===== src/rtl/design_28_mch.sv =====
// design_28_mch: multi-channel pipelined arithmetic unit.
//
// Each accepted transaction is evaluated when it is accepted (ADD, SUB,
// unsigned MAX, or per-channel accumulate). The result then travels through
// a STAGES-deep register pipeline to the output register. The whole pipe
// freezes while the output holds an untaken result. Each channel has an
// accumulator and a sticky overflow flag. A sticky flag is set when an
// overflowing result for that channel leaves the output.
//
// Ports:
//   clk, rst            clock; synchronous active-high reset
//   in_valid/in_ready   input handshake (in_ready is combinational)
//   in_ch, op, a, b     transaction payload (b is ignored for ACC)
//   out_valid/out_ready output handshake
//   out_ch, y, ovf      result payload
//   ovf_sticky          per-channel sticky overflow
//   clr_ovf             per-channel sticky clear pulse (a set wins)
//   busy                any pipeline stage holds a valid transaction
module design_28_mch #(
    parameter int unsigned W      = 16,
    parameter int unsigned N_CH   = 4,
    parameter int unsigned STAGES = 2,
    localparam int unsigned CH_W  = $clog2(N_CH)
) (
    input  logic            clk,
    input  logic            rst,
    input  logic            in_valid,
    output logic            in_ready,
    input  logic [CH_W-1:0] in_ch,
    input  logic [1:0]      op,
    input  logic [W-1:0]    a,
    input  logic [W-1:0]    b,
    output logic            out_valid,
    input  logic            out_ready,
    output logic [CH_W-1:0] out_ch,
    output logic [W-1:0]    y,
    output logic            ovf,
    output logic [N_CH-1:0] ovf_sticky,
    input  logic [N_CH-1:0] clr_ovf,
    output logic            busy
);

    localparam int unsigned LAST  = STAGES - 1;
    localparam int unsigned STG_W = (STAGES > 1) ? $clog2(STAGES) : 1;

    localparam logic [1:0] OP_ADD = 2'd0;
    localparam logic [1:0] OP_SUB = 2'd1;
    localparam logic [1:0] OP_MAX = 2'd2;
    localparam logic [1:0] OP_ACC = 2'd3;

    // Pipeline stage registers; the stage at index LAST is the output register.
    logic            vld_q [STAGES];
    logic            vld_d [STAGES];
    logic [CH_W-1:0] ch_q  [STAGES];
    logic [CH_W-1:0] ch_d  [STAGES];
    logic [W-1:0]    y_q   [STAGES];
    logic [W-1:0]    y_d   [STAGES];
    logic            ovf_q [STAGES];
    logic            ovf_d [STAGES];

    // Per-channel state.
    logic [W-1:0]    acc_q [N_CH];
    logic [W-1:0]    acc_d [N_CH];
    logic [N_CH-1:0] sticky_q;
    logic [N_CH-1:0] sticky_d;

    logic            stall_c;
    logic            accept_c;
    logic [W:0]      ext_c;
    logic [W-1:0]    res_y_c;
    logic            res_ovf_c;
    logic [N_CH-1:0] set_c;

    // Handshake: the pipe moves unless the output holds an untaken result.
    assign out_valid  = vld_q[STG_W'(LAST)];
    assign out_ch     = ch_q[STG_W'(LAST)];
    assign y          = y_q[STG_W'(LAST)];
    assign ovf        = ovf_q[STG_W'(LAST)];
    assign ovf_sticky = sticky_q;
    assign stall_c    = out_valid && !out_ready;
    assign in_ready   = !stall_c && !rst;
    assign accept_c   = in_valid && in_ready;

    // Busy: OR of all stage valid bits.
    always_comb begin
        busy = 1'b0;
        for (int unsigned i = 0; i < STAGES; i++) begin
            busy = busy | vld_q[STG_W'(i)];
        end
    end

    // Arithmetic on a W+1-bit intermediate; the top bit is carry or borrow.
    // For MAX the top bit is always 0, so ovf is 0 without extra logic.
    always_comb begin
        ext_c = '0;
        case (op)
            OP_ADD:  ext_c = {1'b0, a} + {1'b0, b};
            OP_SUB:  ext_c = {1'b0, a} - {1'b0, b};
            OP_MAX:  ext_c = (a >= b) ? {1'b0, a} : {1'b0, b};
            OP_ACC:  ext_c = {1'b0, acc_q[in_ch]} + {1'b0, a};
            default: ext_c = '0;
        endcase
        res_y_c   = ext_c[W-1:0];
        res_ovf_c = ext_c[W];
    end

    // Pipeline next state: hold on stall, otherwise shift. A bubble enters
    // stage 0 when nothing is accepted.
    always_comb begin
        for (int unsigned i = 0; i < STAGES; i++) begin
            vld_d[STG_W'(i)] = vld_q[STG_W'(i)];
            ch_d[STG_W'(i)]  = ch_q[STG_W'(i)];
            y_d[STG_W'(i)]   = y_q[STG_W'(i)];
            ovf_d[STG_W'(i)] = ovf_q[STG_W'(i)];
        end
        if (!stall_c) begin
            vld_d[0] = accept_c;
            ch_d[0]  = in_ch;
            y_d[0]   = res_y_c;
            ovf_d[0] = res_ovf_c;
            for (int unsigned i = 1; i < STAGES; i++) begin
                vld_d[STG_W'(i)] = vld_q[STG_W'(i - 1)];
                ch_d[STG_W'(i)]  = ch_q[STG_W'(i - 1)];
                y_d[STG_W'(i)]   = y_q[STG_W'(i - 1)];
                ovf_d[STG_W'(i)] = ovf_q[STG_W'(i - 1)];
            end
        end
    end

    // Accumulators update on the accepting edge, so a back-to-back ACC on the
    // same channel reads the value that was just written.
    always_comb begin
        acc_d = acc_q;
        if (accept_c && (op == OP_ACC)) begin
            acc_d[in_ch] = res_y_c;
        end
    end

    // Sticky overflow is set when a result transfers at the output. A set
    // overrides a clear that arrives in the same cycle.
    always_comb begin
        set_c = '0;
        if (out_valid && out_ready && ovf) begin
            set_c[out_ch] = 1'b1;
        end
        sticky_d = (sticky_q & ~clr_ovf) | set_c;
    end

    // State registers.
    always_ff @(posedge clk) begin
        if (rst) begin
            for (int unsigned i = 0; i < STAGES; i++) begin
                vld_q[STG_W'(i)] <= 1'b0;
                ch_q[STG_W'(i)]  <= '0;
                y_q[STG_W'(i)]   <= '0;
                ovf_q[STG_W'(i)] <= 1'b0;
            end
            for (int unsigned c = 0; c < N_CH; c++) begin
                acc_q[CH_W'(c)] <= '0;
            end
            sticky_q <= '0;
        end else begin
            for (int unsigned i = 0; i < STAGES; i++) begin
                vld_q[STG_W'(i)] <= vld_d[STG_W'(i)];
                ch_q[STG_W'(i)]  <= ch_d[STG_W'(i)];
                y_q[STG_W'(i)]   <= y_d[STG_W'(i)];
                ovf_q[STG_W'(i)] <= ovf_d[STG_W'(i)];
            end
            for (int unsigned c = 0; c < N_CH; c++) begin
                acc_q[CH_W'(c)] <= acc_d[CH_W'(c)];
            end
            sticky_q <= sticky_d;
        end
    end

endmodule

===== config.mk =====
export PLATFORM = asap7
export DESIGN_NAME = design_28_mch
export DESIGN_NICKNAME = d
export VERILOG_FILES = /design/src/rtl/design_28_mch.sv
export SDC_FILE = /design/constraint.sdc
export NUM_CORES = 1
export LEC_CHECK = 0
export ABC_CLOCK_PERIOD_IN_PS = 460
export BUFFER_PORTS_ARGS = -buffer_cell BUFx2_ASAP7_75t_R
export CORE_AREA = 1 1 24.7 20.2
export CORNER = BC
export CTS_BUF_LIST = BUFx4_ASAP7_75t_R
export DETAILED_ROUTE_END_ITERATION = 7
export DIE_AREA = 0 0 25.7 21.2
export HOLD_SLACK_MARGIN = 3.0
export PLACE_DENSITY = 0.5
export SYNTH_ARGS = -nofsm -noshare
export SYNTH_HDL_FRONTEND = slang
export SYNTH_SLANG_ARGS = --single-unit

===== constraint.sdc =====
# times in ps, capacitances in fF
create_clock -name clk -period 460 [get_ports clk]
set_input_delay 115 -clock clk [delete_from_list [all_inputs] [get_ports clk]]
set_output_delay 115 -clock clk [all_outputs]
set_load 0.5 [all_outputs]

; After elaboration in Yosys (flattened, before gate mapping)
; Memory sizes are Yosys's and may differ from the RTL's.
; Cells that the tools add are included.
[classes]
eq_ne = 3
order_cmp = 5
bitwise_logic = 13
n_reduce_logical = 12
add_sub_neg = 3
mux = 26
[op_table]
columns = cell, count
row1 = $mux 16, 6
row2 = $pmux 17 s4, 1
row3 = $bwmux 64, 1
row4 = $add 16x16->17, 2
row5 = $bmux 16 s2, 1
row6 = $demux 16 s2, 1
row7 = $mux 32, 1
row8 = $sub 16x16->17, 1
row9 = $ge 16x16->1, 1
row10 = $or 1x1->1, 9
row11 = $logic_and 1x1->1, 8
row12 = $mux 1, 8
row13 = $mux 2, 4
row14 = $mux 4, 2
row15 = $and 4x4->4, 1
row16 = $eq 2x2->1 const B, 2
row17 = $not 4->4, 1
row18 = $or 4x4->4, 1
row19 = $ge 3x3->1 const B, 1
row20 = $logic_not 1->1, 3
row21 = $lt 2x3->1 const B, 1
row22 = $lt 3x1->1 const B, 1
row23 = $not 2->3, 1
row24 = $demux 1 s2, 1
row25 = 3 further kinds, 3
[totals]
inputBits = 44
mem_count = 4
ram_bits = 40
regBits = 68
[memory_table]
columns = memory, depth, word_bits, rd, rd_clocked_by_memory_dff, write_ports, line_no
row1 = y_q, 2, 16, 2, 0, 2, 56  ; logic [W-1:0] y_q [STAGES];
row2 = ch_q, 2, 2, 2, 0, 2, 54  ; logic [CH_W-1:0] ch_q [STAGES];
row3 = ovf_q, 2, 1, 2, 0, 2, 58  ; logic ovf_q [STAGES];
row4 = vld_q, 2, 1, 2, 0, 2, 52  ; logic vld_q [STAGES];

; Longest topological paths before layout
; Gate-level depths: netlist (run 1).
[logic_depth]
depth_word = 8
depth_mapped = 15
mapped_depth_nobuf = 13

; Worst setup path before layout (run 1)
; Ideal clock, no wire load.
[synth_path]
path_type = in2reg
startpoint = input port op[0]
endpoint = register acc_q[26] in the netlist's numbering
n_path_buf = 1
path_slack_ps = 49.8
t_arrival_ps = 400.2
path_stages = 14
setup_ps = 10.1
path_cell_list = BUFx6f > AND3x2 > OA211x2 > AO21x1 > AO21x2 > FAx1 > INVx1 > MAJx2 > MAJx2 > AO21x1 > AOI21x1 > XNOR2x2 > AO221x1 > OA211x2
[synth_via]
elab_chain_cells = 3
[synth_lines]
columns = item, line_no
row1 = from (decl), 30  ; input logic [1:0] op,
row2 = "$eq 2x2->1, or another cell as far along", "96, 134"
row3 = $pmux 17 s4, 96  ; case (op)
row4 = $bwmux 64, 135  ; acc_d[in_ch] = res_y_c;
row5 = "to (signal, indexed assignment)", 170  ; acc_q[CH_W'(c)] <= acc_d[CH_W'(c)];
row6 = to (decl), 62  ; logic [W-1:0] acc_q [N_CH];
; Several ways; a longest one is shown, not always the timed one.
; A chain may end at the register's enable or synchronous reset.

; Worst setup path in the final report (run 1)
[layout_path]
startpoint = input port a[0]
endpoint = register acc_q[4] in the netlist's numbering
[layout_via]
elab_chain_cells = 4
[layout_lines]
columns = item, line_no
row1 = from (decl), 31  ; input logic [W-1:0] a,
row2 = $ge 16x16->1, 99  ; OP_MAX: ext_c = (a >= b) ? {1'b0, a} : {1'b0, b};
row3 = $mux 16, 99
row4 = $pmux 17 s4 (*), 96
row5 = $bwmux 64 (*), 135
; Mark *: on every way between the ends. The rest lies on a longest branch, timed or not.

==> results.py, run 1 <==
metrics = {
    "synth": {
        "yosys_warnings": 1,
        "syn_nets": 949,
        "yosys.area_share.simple_pct": 19.1,
        "ys_seq_area_share_pct": 28.4,
        "synth_compound_area_share_pct": 33.5,
        "postSynthAreaPerCell_sq_um": 0.123,
        "ys_ff_latch": 108,
        "synth_xor_area_share_pct": 6.82,
        "synth_comb_area_leader": "compound AO/OA/AOI/OAI gates",
        "ys.flop_type": "DFFHQNx1",
        "synth-async-reset-ratio_pct": 0,
        "synth_cell_types": 40,
        "synth_area_sq_um": 111,
        "synthCells": 903,
        "synthAdderAreaFrac_pct": 2.74,
    },
    "setup_path": {
        "crit_buf_inv": 3,
        "arrival_ps": 429,
        "critPathLaunchType": "input pin",
        "worstPathCellList": "BUFx2 > INVx1 > AND2x2 > FAx1 > OR2x2 > OA211x2 > OA211x2 > AO211x2 > OA31x2 > NOR2x1 > BUFx6f > AND2x2 > AO21x1 > AO221x1 > OA211x2",
        "path_delay_family": "compound AO/OA/AOI/OAI gates",
        "critPathCaptureType": "flip-flop",
        "ff2ff_path_depth": 13,
        "crit_path_top_delay_cell": "AO221x1",
        "timing.rr.end": "acc_q[24]",
        "r2r_start": "acc_q[16]",
        "regToRegSetupSlack_ps": 127,
        "path_class": "in -> reg",
        "worstPathMaxFanout": 9,
        "crit_path_max_incr_delay_ps": 29,
        "worst_ep_required_time_ps": 503,
        "cp_common_cell": "OA211x2",
    },
    "placement": {
        "dp_hpwl_mm": 2.05,
        "portBuffers": 69,
        "place_congestion": 0.565,
    },
    "power_and_ir_drop": {
        "leakagePower_nw": 77.5,
        "p_per_area_mw_per_mm2": 7530,
        "ir_worst_vdd_v": 0.00175,
    },
    "route": {
        "ant_nets": 0,
        "wl_mm": 2.70,
        "routed_via_density": 7.44,
        "drt_first_pass_iters": 3,
        "wl_per_cell_microns": 2.53,
        "drc": 0,
        "drt_iter0_markers": 188,
        "vias": 7927,
    },
    "clock_tree": {
        "h-tree-depth": 3,
        "cts_buffer_depth": 2,
        "post-cts-setup-buffers": 0,
        "numClockSinks": 108,
        "cts_tree": "done",
        "cts_resized": 0,
        "clk_pin_slew_ps": 21,
        "clk_latency_ps": 52,
        "cts-root-buf": "BUFx4",
        "cts_hold_buf": 0,
        "cts_buffers": 9,
    },
    "worst_hold_path": {
        "whs_path_depth": 1,
        "min_to": "vld_q[0][1]",
        "hp-class": "reg -> reg",
        "min-delay-start": "vld_q[0][0]",
    },
    "final_layout": {
        "fin_util_pct": 26.2,
        "area_delta_synth_final_pct": 5.59,
        "regArea_sq_um": 31.5,
        "drive_gt1_share_pct": 49.4,
        "layout_common_cells": "OA211x2, NAND2x1, DFFHQNx1",
        "multi_input_comb_area_sq_um": 68.8,
        "fin_nets": 966,
        "num-fill-cells": 2025,
        "mostFrequentLayoutCell": "OA211x2",
        "diodes": 0,
    },
    "floorplanning": {
        "die_h_microns": 21.2,
        "die_w_microns": 25.7,
        "dieArea_sq_um": 545,
        "io_pins": 70,
        "start_util_pct": 24.8,
        "floorplan.core_area_sq_um": 447,
        "rows": 70,
    },
    "sta": {
        "slew_violations": 0,
        "max_slew_margin_pct": 48.0,
        "post-route-period-util_pct": 84.0,
        "rsz0062_at_grt": "false",
        "setup_tns_ps": 0,
        "fmax_mhz": 2590,
        "hold_violations": 0,
        "skew_ps": 3.58,
        "tightest_slew_ps": 166,
        "post-route-min-period_ps": 386,
        "setup-violations-final": 0,
    },
    "run_status": {
        "status": "completed",
    },
    "global_route": {
        "grt_use_total_pct": 5.98,
        "grt_pass1_vias": 7184,
        "grt_max_degree": 101,
        "grt.overflow.total": 0,
        "grt_first_pass_wirelength_mm": 4.08,
    },
    "run": {
        "drv_cap": 0,
    },
}
==> power by group <==
| part | switching (mW) | internal (mW) | total, mW |
|---|---|---|---|
| sequential | 0.0119 | 0.377 | 0.389 |
| combinational | 0.149 | 0.158 | 0.308 |
| clock | 0.119 | 0.0652 | 0.184 |
==> cells by family (layout without fill, tap and decap cells) <==
| logic type | count (synthesis) | in the layout |
|---|---|---|
| AO/OA/AOI/OAI | 312 | 312 |
| XOR/XNOR | 47 | 47 |
| adder cells (fa/ha/maj) | 22 | 22 |
| buffers and inverters | 176 | 198 |
| flip-flops | 108 | 108 |
| AND/OR/NAND/NOR | 238 | 238 |
==> worst max-delay path by stage <==
stage	start	endpoint	slack [ps]	depth (start not counted)
finish	a[0]	acc_q[4]	74	15
global route	a[0]	acc_q[4]	68	15
CTS	a[0]	acc_q[4]	78	15
detailed placement	a[0]	y_q[0][1]	16	14
global placement	a[0]	y_q[0][1]	17	14
floorplan	op[0]	acc_q[26]	50	14
==> Yosys cell counts (2+ instances only) <==
cell	instances	share of area (%)
BUFx2	73	4.8
NOR2x1	11	0.87
OR2x2	12	0.95
AO221x2	3	0.43
BUFx3	8	0.63
AO21x2	2	0.18
AND3x1	11	0.87
AO211x2	4	0.84
MAJx2	20	2.4
AOI21x1	12	1.3
AND5x1	2	0.21
OR4x1	5	0.46
NAND2x1	112	8.8
DFFHQNx1	108	28
OAI22x1	2	0.26
AND2x2	62	4.9
AO31x2	5	1.1
OA31x2	13	2.6
OA211x2	114	12
FAx1	2	0.37
XOR2x2	24	3.5
BUFx6f	3	0.39
AND4x1	8	0.74
OA21x2	64	5.9
AO222x2	2	0.32
AO21x1	59	4.7
OAI21x1	4	0.42
INVx1	91	3.6
AO22x1	5	0.59
XNOR2x2	22	3.2
AO32x1	6	0.63
AOI211x1	3	0.47
AO221x1	12	1.6
OR3x1	13	1.0
==> flip-flops by register name, indices dropped and copies added, names as in the netlist <==
| signal | count |
|---|---|
| ovf_q | 2 |
| acc_q | 64 |
| y_q | 32 |
| vld_q | 2 |
| ovf_sticky | 4 |
| ch_q | 4 |
==> through the flow <==
step	cells	power, mW	setup WS (ps)	hold WS [ps]	cell area (sq um)
floorplan	903	0.669	49.8	39.4	111
global placement	1049	0.714	17.0	40.7	116
detailed placement	1049	0.713	16.2	41.1	116
CTS	1065	0.889	78.3	40.5	117
global route	1065	0.911	68.0	41.8	117
finish	1065	0.881	73.8	40.5	117
==> per-layer routing <==
layer | track usage, % | share of wire [%] | vias to the layer above | wire length, microns
M1 | - | - | 3152 | -
M5 | 0.979 | 1.9 | 0 | 51
M7 | 0 | 0 | - | 0
M2 | 14.2 | 44 | 4454 | 1190
M3 | 12.0 | 49 | 262 | 1320
M4 | 1.87 | 5.3 | 59 | 142
M6 | 0 | 0 | 0 | 0
==> cell type report <==
class,count,area share (%)
multi-input combinational,619,58.8
timing repair buffer,90,6.07
tap,140,3.49
clock inverter,4,0.199
clock buffer,12,1.05
inverter,92,3.46
sequential,108,26.9
(Power assumes the default switching activity.)
==> run 2, diff against run 1 <==
--- a/config.mk
+++ b/config.mk
@@ -5,7 +5,7 @@
 export SDC_FILE = /design/constraint.sdc
 export NUM_CORES = 1
 export LEC_CHECK = 0
-export ABC_CLOCK_PERIOD_IN_PS = 460
+export ABC_CLOCK_PERIOD_IN_PS = 330
 export BUFFER_PORTS_ARGS = -buffer_cell BUFx2_ASAP7_75t_R
 export CORE_AREA = 1 1 24.7 20.2
 export CORNER = BC
@@ -13,7 +13,7 @@
 export DETAILED_ROUTE_END_ITERATION = 7
 export DIE_AREA = 0 0 25.7 21.2
 export HOLD_SLACK_MARGIN = 3.0
-export PLACE_DENSITY = 0.5
+export PLACE_DENSITY = 0.51
 export SYNTH_ARGS = -nofsm -noshare
 export SYNTH_HDL_FRONTEND = slang
 export SYNTH_SLANG_ARGS = --single-unit
==> constraint.sdc (replaced) <==
# times in ps, capacitances in fF
create_clock -name clk -period 330 [get_ports clk]
set_input_delay 82.5 -clock clk [delete_from_list [all_inputs] [get_ports clk]]
set_output_delay 82.5 -clock clk [all_outputs]
set_load 0.5 [all_outputs]
==> run 2 against run 1 <==
Cell count increased by 12%. Routed wire length increased by 4.4%. Worst setup slack got worse by 71 ps. Total power increased by 48%. Via count increased by 7.8%. Non-clock buffer count increased by 124. Die area unchanged. Critical path depth increased by 1. First-iteration DRC count increased by 20%. Cell area increased by 10%. Clock power increased by 35%. Critical path type unchanged.
==> results.py, run 2 (same netlist as run 1, synthesis figures left out) <==
metrics = {
    "run_status": {
        "status": "completed",
    },
    "power_and_ir_drop": {
        "internal_power_mw": 0.892,
        "p_sw_mw": 0.411,
        "ir_worst_vdd_v": 0.00265,
        "p_sw_share_pct": 31.5,
        "leakagePower_nw": 87.6,
        "comb_power_share_pct": 39.3,
        "p_clk_share_pct": 19.1,
        "seq_power_share_pct": 41.6,
        "p_per_area_mw_per_mm2": 10100,
        "finalPower_mw": 1.30,
    },
    "placement": {
        "dp.cells": 1167,
        "place_congestion": 0.575,
        "dp_hpwl_mm": 2.16,
        "placed_cell_area_sq_um": 127,
        "portBuffers": 69,
    },
    "global_route": {
        "grt_use_total_pct": 6.11,
        "grt_pass1_vias": 7673,
        "grt_max_degree": 101,
        "grt_first_pass_wirelength_mm": 4.20,
        "grt.overflow.total": 0,
    },
    "sta": {
        "post-route-min-period_ps": 327,
        "rsz0062_at_grt": "false",
        "setup_tns_ps": 0,
        "slew_violations": 0,
        "tightest_slew_ps": 169,
        "setup-violations-final": 0,
        "post-route-period-util_pct": 99.2,
        "fmax_mhz": 3060,
        "hold_violations": 0,
        "max_slew_margin_pct": 47.1,
        "skew_ps": 4.84,
    },
    "setup_path": {
        "worst_ep_required_time_ps": 367,
        "critPathLaunchType": "input pin",
        "arrival_ps": 365,
        "path_class": "in -> reg",
        "startpoint": "a[0]",
        "r2r_start": "acc_q[16]",
        "critPathCaptureType": "flip-flop",
        "worstPathMaxFanout": 5,
    },
    "clock_tree": {
        "h-tree-depth": 3,
        "cts_hold_buf": 0,
        "cts_buffer_depth": 2,
        "clk_pin_slew_ps": 23,
        "cts-root-buf": "BUFx4",
        "numClockSinks": 108,
        "cts_buffers": 9,
        "cts_tree": "done",
        "clk_latency_ps": 52,
    },
    "run": {
        "drv_cap": 0,
    },
    "final_layout": {
        "fin_nets": 1091,
        "diodes": 0,
        "mostFrequentLayoutCell": "BUFx3",
        "fin_cells": 1190,
        "fin_area_sq_um": 129,
        "layout_common_cells": "BUFx3, OA211x2, NAND2x1",
        "area_delta_synth_final_pct": 16.4,
        "top_register": "acc_q",
        "drive_gt1_share_pct": 56.2,
        "largest_register_ffs": 64,
        "largestRegisters": "acc_q (64), y_q (32)",
    },
    "floorplanning": {
        "start_util_pct": 24.8,
        "die_h_microns": 21.2,
        "floorplan.core_area_sq_um": 447,
        "rows": 70,
        "dieArea_sq_um": 545,
        "io_pins": 70,
        "die_w_microns": 25.7,
    },
    "route": {
        "wl_mm": 2.81,
        "vias": 8543,
        "drt_iter0_markers": 225,
        "drt_first_pass_iters": 4,
        "wl_per_cell_microns": 2.36,
        "ant_nets": 0,
        "drc": 0,
        "routed_via_density": 7.18,
    },
    "worst_hold_path": {
        "hp-class": "reg -> reg",
        "min-delay-start": "vld_q[0][0]",
    },
}
==> run 2: changes by cell type in the layout (fill, tap and decap cells not counted), moves of 2 or more <==
cell and delta:
BUFx3 +121, BUFx4 -2, AND2x2 -6, BUFx2 -2, AND2x4 +6, BUFx6f +3
INVx3 +2, AO21x1 -4, AO21x2 +4
==> run 2: routing by layer <==
| metal | wire [microns] | share of wire, % | vias to the layer above | track usage, % |
|---|---|---|---|---|
| M1 | - | - | 3403 | - |
| M2 | 1260 | 45 | 4720 | 14.8 |
| M3 | 1330 | 47 | 354 | 12.3 |
| M4 | 153 | 5.4 | 66 | 1.23 |
| M5 | 66 | 2.3 | 0 | 1.24 |
| M6 | 0 | 0 | 0 | 0 |
| M7 | 0 | 0 | - | 0 |
==> run 2: final cells by class <==
| cell class | instances | area [sq um] |
|---|---|---|
| inverters | 92 | 4.16 |
| repair buffers | 214 | 18.4 |
| well taps | 140 | 4.08 |
| multi-input cells | 620 | 69.5 |
| clock buffers | 10 | 1.02 |
| clock inverters | 6 | 0.379 |
| fillers | 2066 | 318 |
| flip-flops and latches | 108 | 31.5 |
==> run 2: worst max-delay path, cell delays in order <==
cell	delay (ps)
BUFx2	18
INVx8	7
AND2x4	14
FAx1	18
OR2x2	20
OA211x2	27
OA211x2	24
AO211x2	19
BUFx3	15
OR3x1	21
AND2x2	18
XOR2x2	25
AOI22x1	9
AND4x1	18
BUFx6f	15
AOI21x1	9
==> run 2: power by group through the flow <==
stage,combinational (mW),sequential (mW),clock (mW)
final,0.513,0.543,0.248
after global placement,0.508,0.563,0
after global routing,0.536,0.544,0.266
after floorplan,0.381,0.560,0
after detailed placement,0.508,0.563,0
after CTS,0.512,0.543,0.253
==> run 2: final timing paths <==
path,to,slack [ps],cells past startpoint
max,y_q[0][12],3,16
min,vld_q[0][1],39,1
max reg2reg,y_q[0][8],13,13
min reg2reg,vld_q[0][1],39,1
==> run 2: what timing repair did <==
item,CTS,global route
setup buffers,3,2
resized for setup,2,6
hold endpoints to repair,0,0
endpoints found under the setup margin,4,39
pin swaps,0,7
gates cloned,0,2
==> run 2: per-stage QoR <==
step,util (%),hold slack [ps],worst slack [ps]
finish,28.9,38.8,2.67
CTS,28.7,38.2,0.630
detailed placement,28.3,40.8,-63.0
global route,28.9,40.6,0.484
floorplan,-,39.4,-45.5
global placement,28.3,41.3,-60.0
==> run 3, diff against run 2 <==
--- a/config.mk
+++ b/config.mk
@@ -7,13 +7,12 @@
 export LEC_CHECK = 0
 export ABC_CLOCK_PERIOD_IN_PS = 330
 export BUFFER_PORTS_ARGS = -buffer_cell BUFx2_ASAP7_75t_R
-export CORE_AREA = 1 1 24.7 20.2
+export CORE_AREA = 1 1 23.3 21.3
 export CORNER = BC
 export CTS_BUF_LIST = BUFx4_ASAP7_75t_R
 export DETAILED_ROUTE_END_ITERATION = 7
-export DIE_AREA = 0 0 25.7 21.2
+export DIE_AREA = 0 0 24.3 22.3
 export HOLD_SLACK_MARGIN = 3.0
-export PLACE_DENSITY = 0.51
 export SYNTH_ARGS = -nofsm -noshare
 export SYNTH_HDL_FRONTEND = slang
 export SYNTH_SLANG_ARGS = --single-unit
==> run 3 against run 2 <==
Global-route usage down 0.099 points. Routed wire length down 3.9%. First-iteration DRC count down 3.6%. Cell count about the same. Die area down 0.54%. Worst setup slack worse by 0.070 ps. Sequential power about the same. Core utilization up 0.23 points. Clock-buffer cell count down 1. Combinational power about the same.
==> results.py, run 3 (same netlist as run 1, synthesis figures left out) <==
metrics = {
    "run_status": {
        "status": "completed",
    },
    "global_route": {
        "grt_pass1_vias": 7633,
        "grtUsagem3_pct": 11.7,
        "grt_busiest_layer": "M2",
        "grt_use_total_pct": 6.01,
        "grt_first_pass_wirelength_mm": 4.12,
        "grt_util_m2_pct": 14.9,
        "m4_usage_pct": 1.44,
        "grt_max_degree": 101,
        "grt.overflow.total": 0,
    },
    "final_layout": {
        "fin_util_pct": 29.1,
        "fin_nets": 1084,
        "largestRegisters": "acc_q (64), y_q (32)",
        "largest_register_ffs": 64,
        "fin_area_sq_um": 129,
        "top_register": "acc_q",
        "area_delta_synth_final_pct": 16.7,
        "mostFrequentLayoutCell": "BUFx3",
        "drive_gt1_share_pct": 56.2,
        "layout_common_cells": "BUFx3, OA211x2, NAND2x1",
        "fin_cells": 1191,
        "diodes": 0,
    },
    "placement": {
        "dp_hpwl_mm": 2.14,
        "place_congestion": 0.569,
        "placed_cell_area_sq_um": 127,
        "dp.cells": 1173,
        "portBuffers": 69,
    },
    "route": {
        "ant_nets": 0,
        "drc": 0,
        "routed_via_density": 7.22,
        "vias": 8603,
        "drt_iter0_markers": 217,
        "drt_first_pass_iters": 4,
        "wl_per_cell_microns": 2.27,
        "wl_mm": 2.70,
    },
    "run": {
        "drv_cap": 0,
    },
    "sta": {
        "setup-violations-final": 0,
        "hold_violations": 0,
        "max_slew_margin_pct": 35.6,
        "post-route-period-util_pct": 99.2,
        "tightest_slew_ps": 206,
        "rsz0062_at_grt": "false",
        "skew_ps": 4.83,
        "fmax_mhz": 3050,
        "post-route-min-period_ps": 327,
        "hold_ws_ps": 42.1,
        "slew_violations": 0,
    },
    "floorplanning": {
        "rows": 74,
        "floorplan.core_area_sq_um": 445,
        "io_pins": 70,
        "die_h_microns": 22.3,
        "dieArea_sq_um": 542,
        "start_util_pct": 24.9,
        "die_w_microns": 24.3,
    },
    "setup_path": {
        "timing.rr.end": "y_q[0][8]",
        "r2r_start": "acc_q[0]",
        "path_class": "in -> reg",
        "crit_end": "acc_q[16]",
        "startpoint": "a[0]",
        "critPathCaptureType": "flip-flop",
        "worstPathMaxFanout": 8,
        "ff2ff_path_depth": 13,
        "arrival_ps": 377,
        "worst_ep_required_time_ps": 380,
        "regToRegSetupSlack_ps": 14,
        "critPathLaunchType": "input pin",
    },
    "power_and_ir_drop": {
        "leakagePower_nw": 88.0,
        "ir_worst_vdd_v": 0.00293,
        "p_per_area_mw_per_mm2": 10200,
        "finalPower_mw": 1.32,
    },
    "clock_tree": {
        "h-tree-depth": 3,
        "numClockSinks": 108,
        "cts_hold_buf": 0,
        "cts_buffer_depth": 2,
        "cts_tree": "done",
        "cts_buffers": 9,
        "clk_pin_slew_ps": 23,
        "clk_latency_ps": 53,
        "cts-root-buf": "BUFx4",
    },
    "worst_hold_path": {
        "hp-class": "reg -> reg",
        "min-delay-start": "vld_q[0][0]",
    },
}
==> run 3: metrics by stage <==
step	setup WS (ps)	TNS, ps
2_1_floorplan	-45.5	-1410
3_3_place_gp	-64.7	-4461
3_5_place_dp	-67.2	-4596
4_1_cts	0.0600	0
5_1_grt	0.159	0
6_report	2.61	0
==> run 3: where the power goes <==
part           switching (mW)  internal (mW)
clock network           0.182         0.0804
logic                   0.226          0.285
registers              0.0163          0.526
==> run 3: final cells by class <==
cell class | instances | area, sq um
Sequential cell | 108 | 31.5
Timing Repair Buffer | 208 | 18.2
Clock buffer | 9 | 0.919
Multi-Input combinational cell | 619 | 69.4
Clock inverter | 7 | 0.831
Inverter | 92 | 4.16
Tap cell | 148 | 4.32
Fill cell | 2058 | 315
==> run 3: worst min path at each step <==
stage,to,cells past startpoint
final,vld_q[0][1],1
after CTS,vld_q[0][1],1
after floorplan,vld_q[0][1],1
after global routing,ovf_sticky[2],3
after global placement,vld_q[0][1],1
after detailed placement,vld_q[0][1],1
==> run 3: routing by layer <==
metal,routed length (microns),vias to the layer above,part of all wire [%]
M1,-,3389,-
M2,1170,4779,43
M3,1300,378,48
M4,181,57,6.7
M5,55,0,2.0
M6,0,0,0
M7,0,-,0
==> run 3: what timing repair did <==
action                     CTS  global route
setup endpoints to repair   28            37
resized for setup            2             5
setup buffers                0             1
cloned                       0             1
pin swaps                    0             4
==> run 3: critical path, cell delays in order <==
cell,delay [ps]
BUFx2,18
INVx8,6
AND2x4,14
FAx1,26
OR2x2,23
OA211x2,21
OA211x2,20
AO211x2,19
OA31x2,25
NOR2x2,17
BUFx6f,19
AO22x1,18
AO222x2,38
OA211x2,25
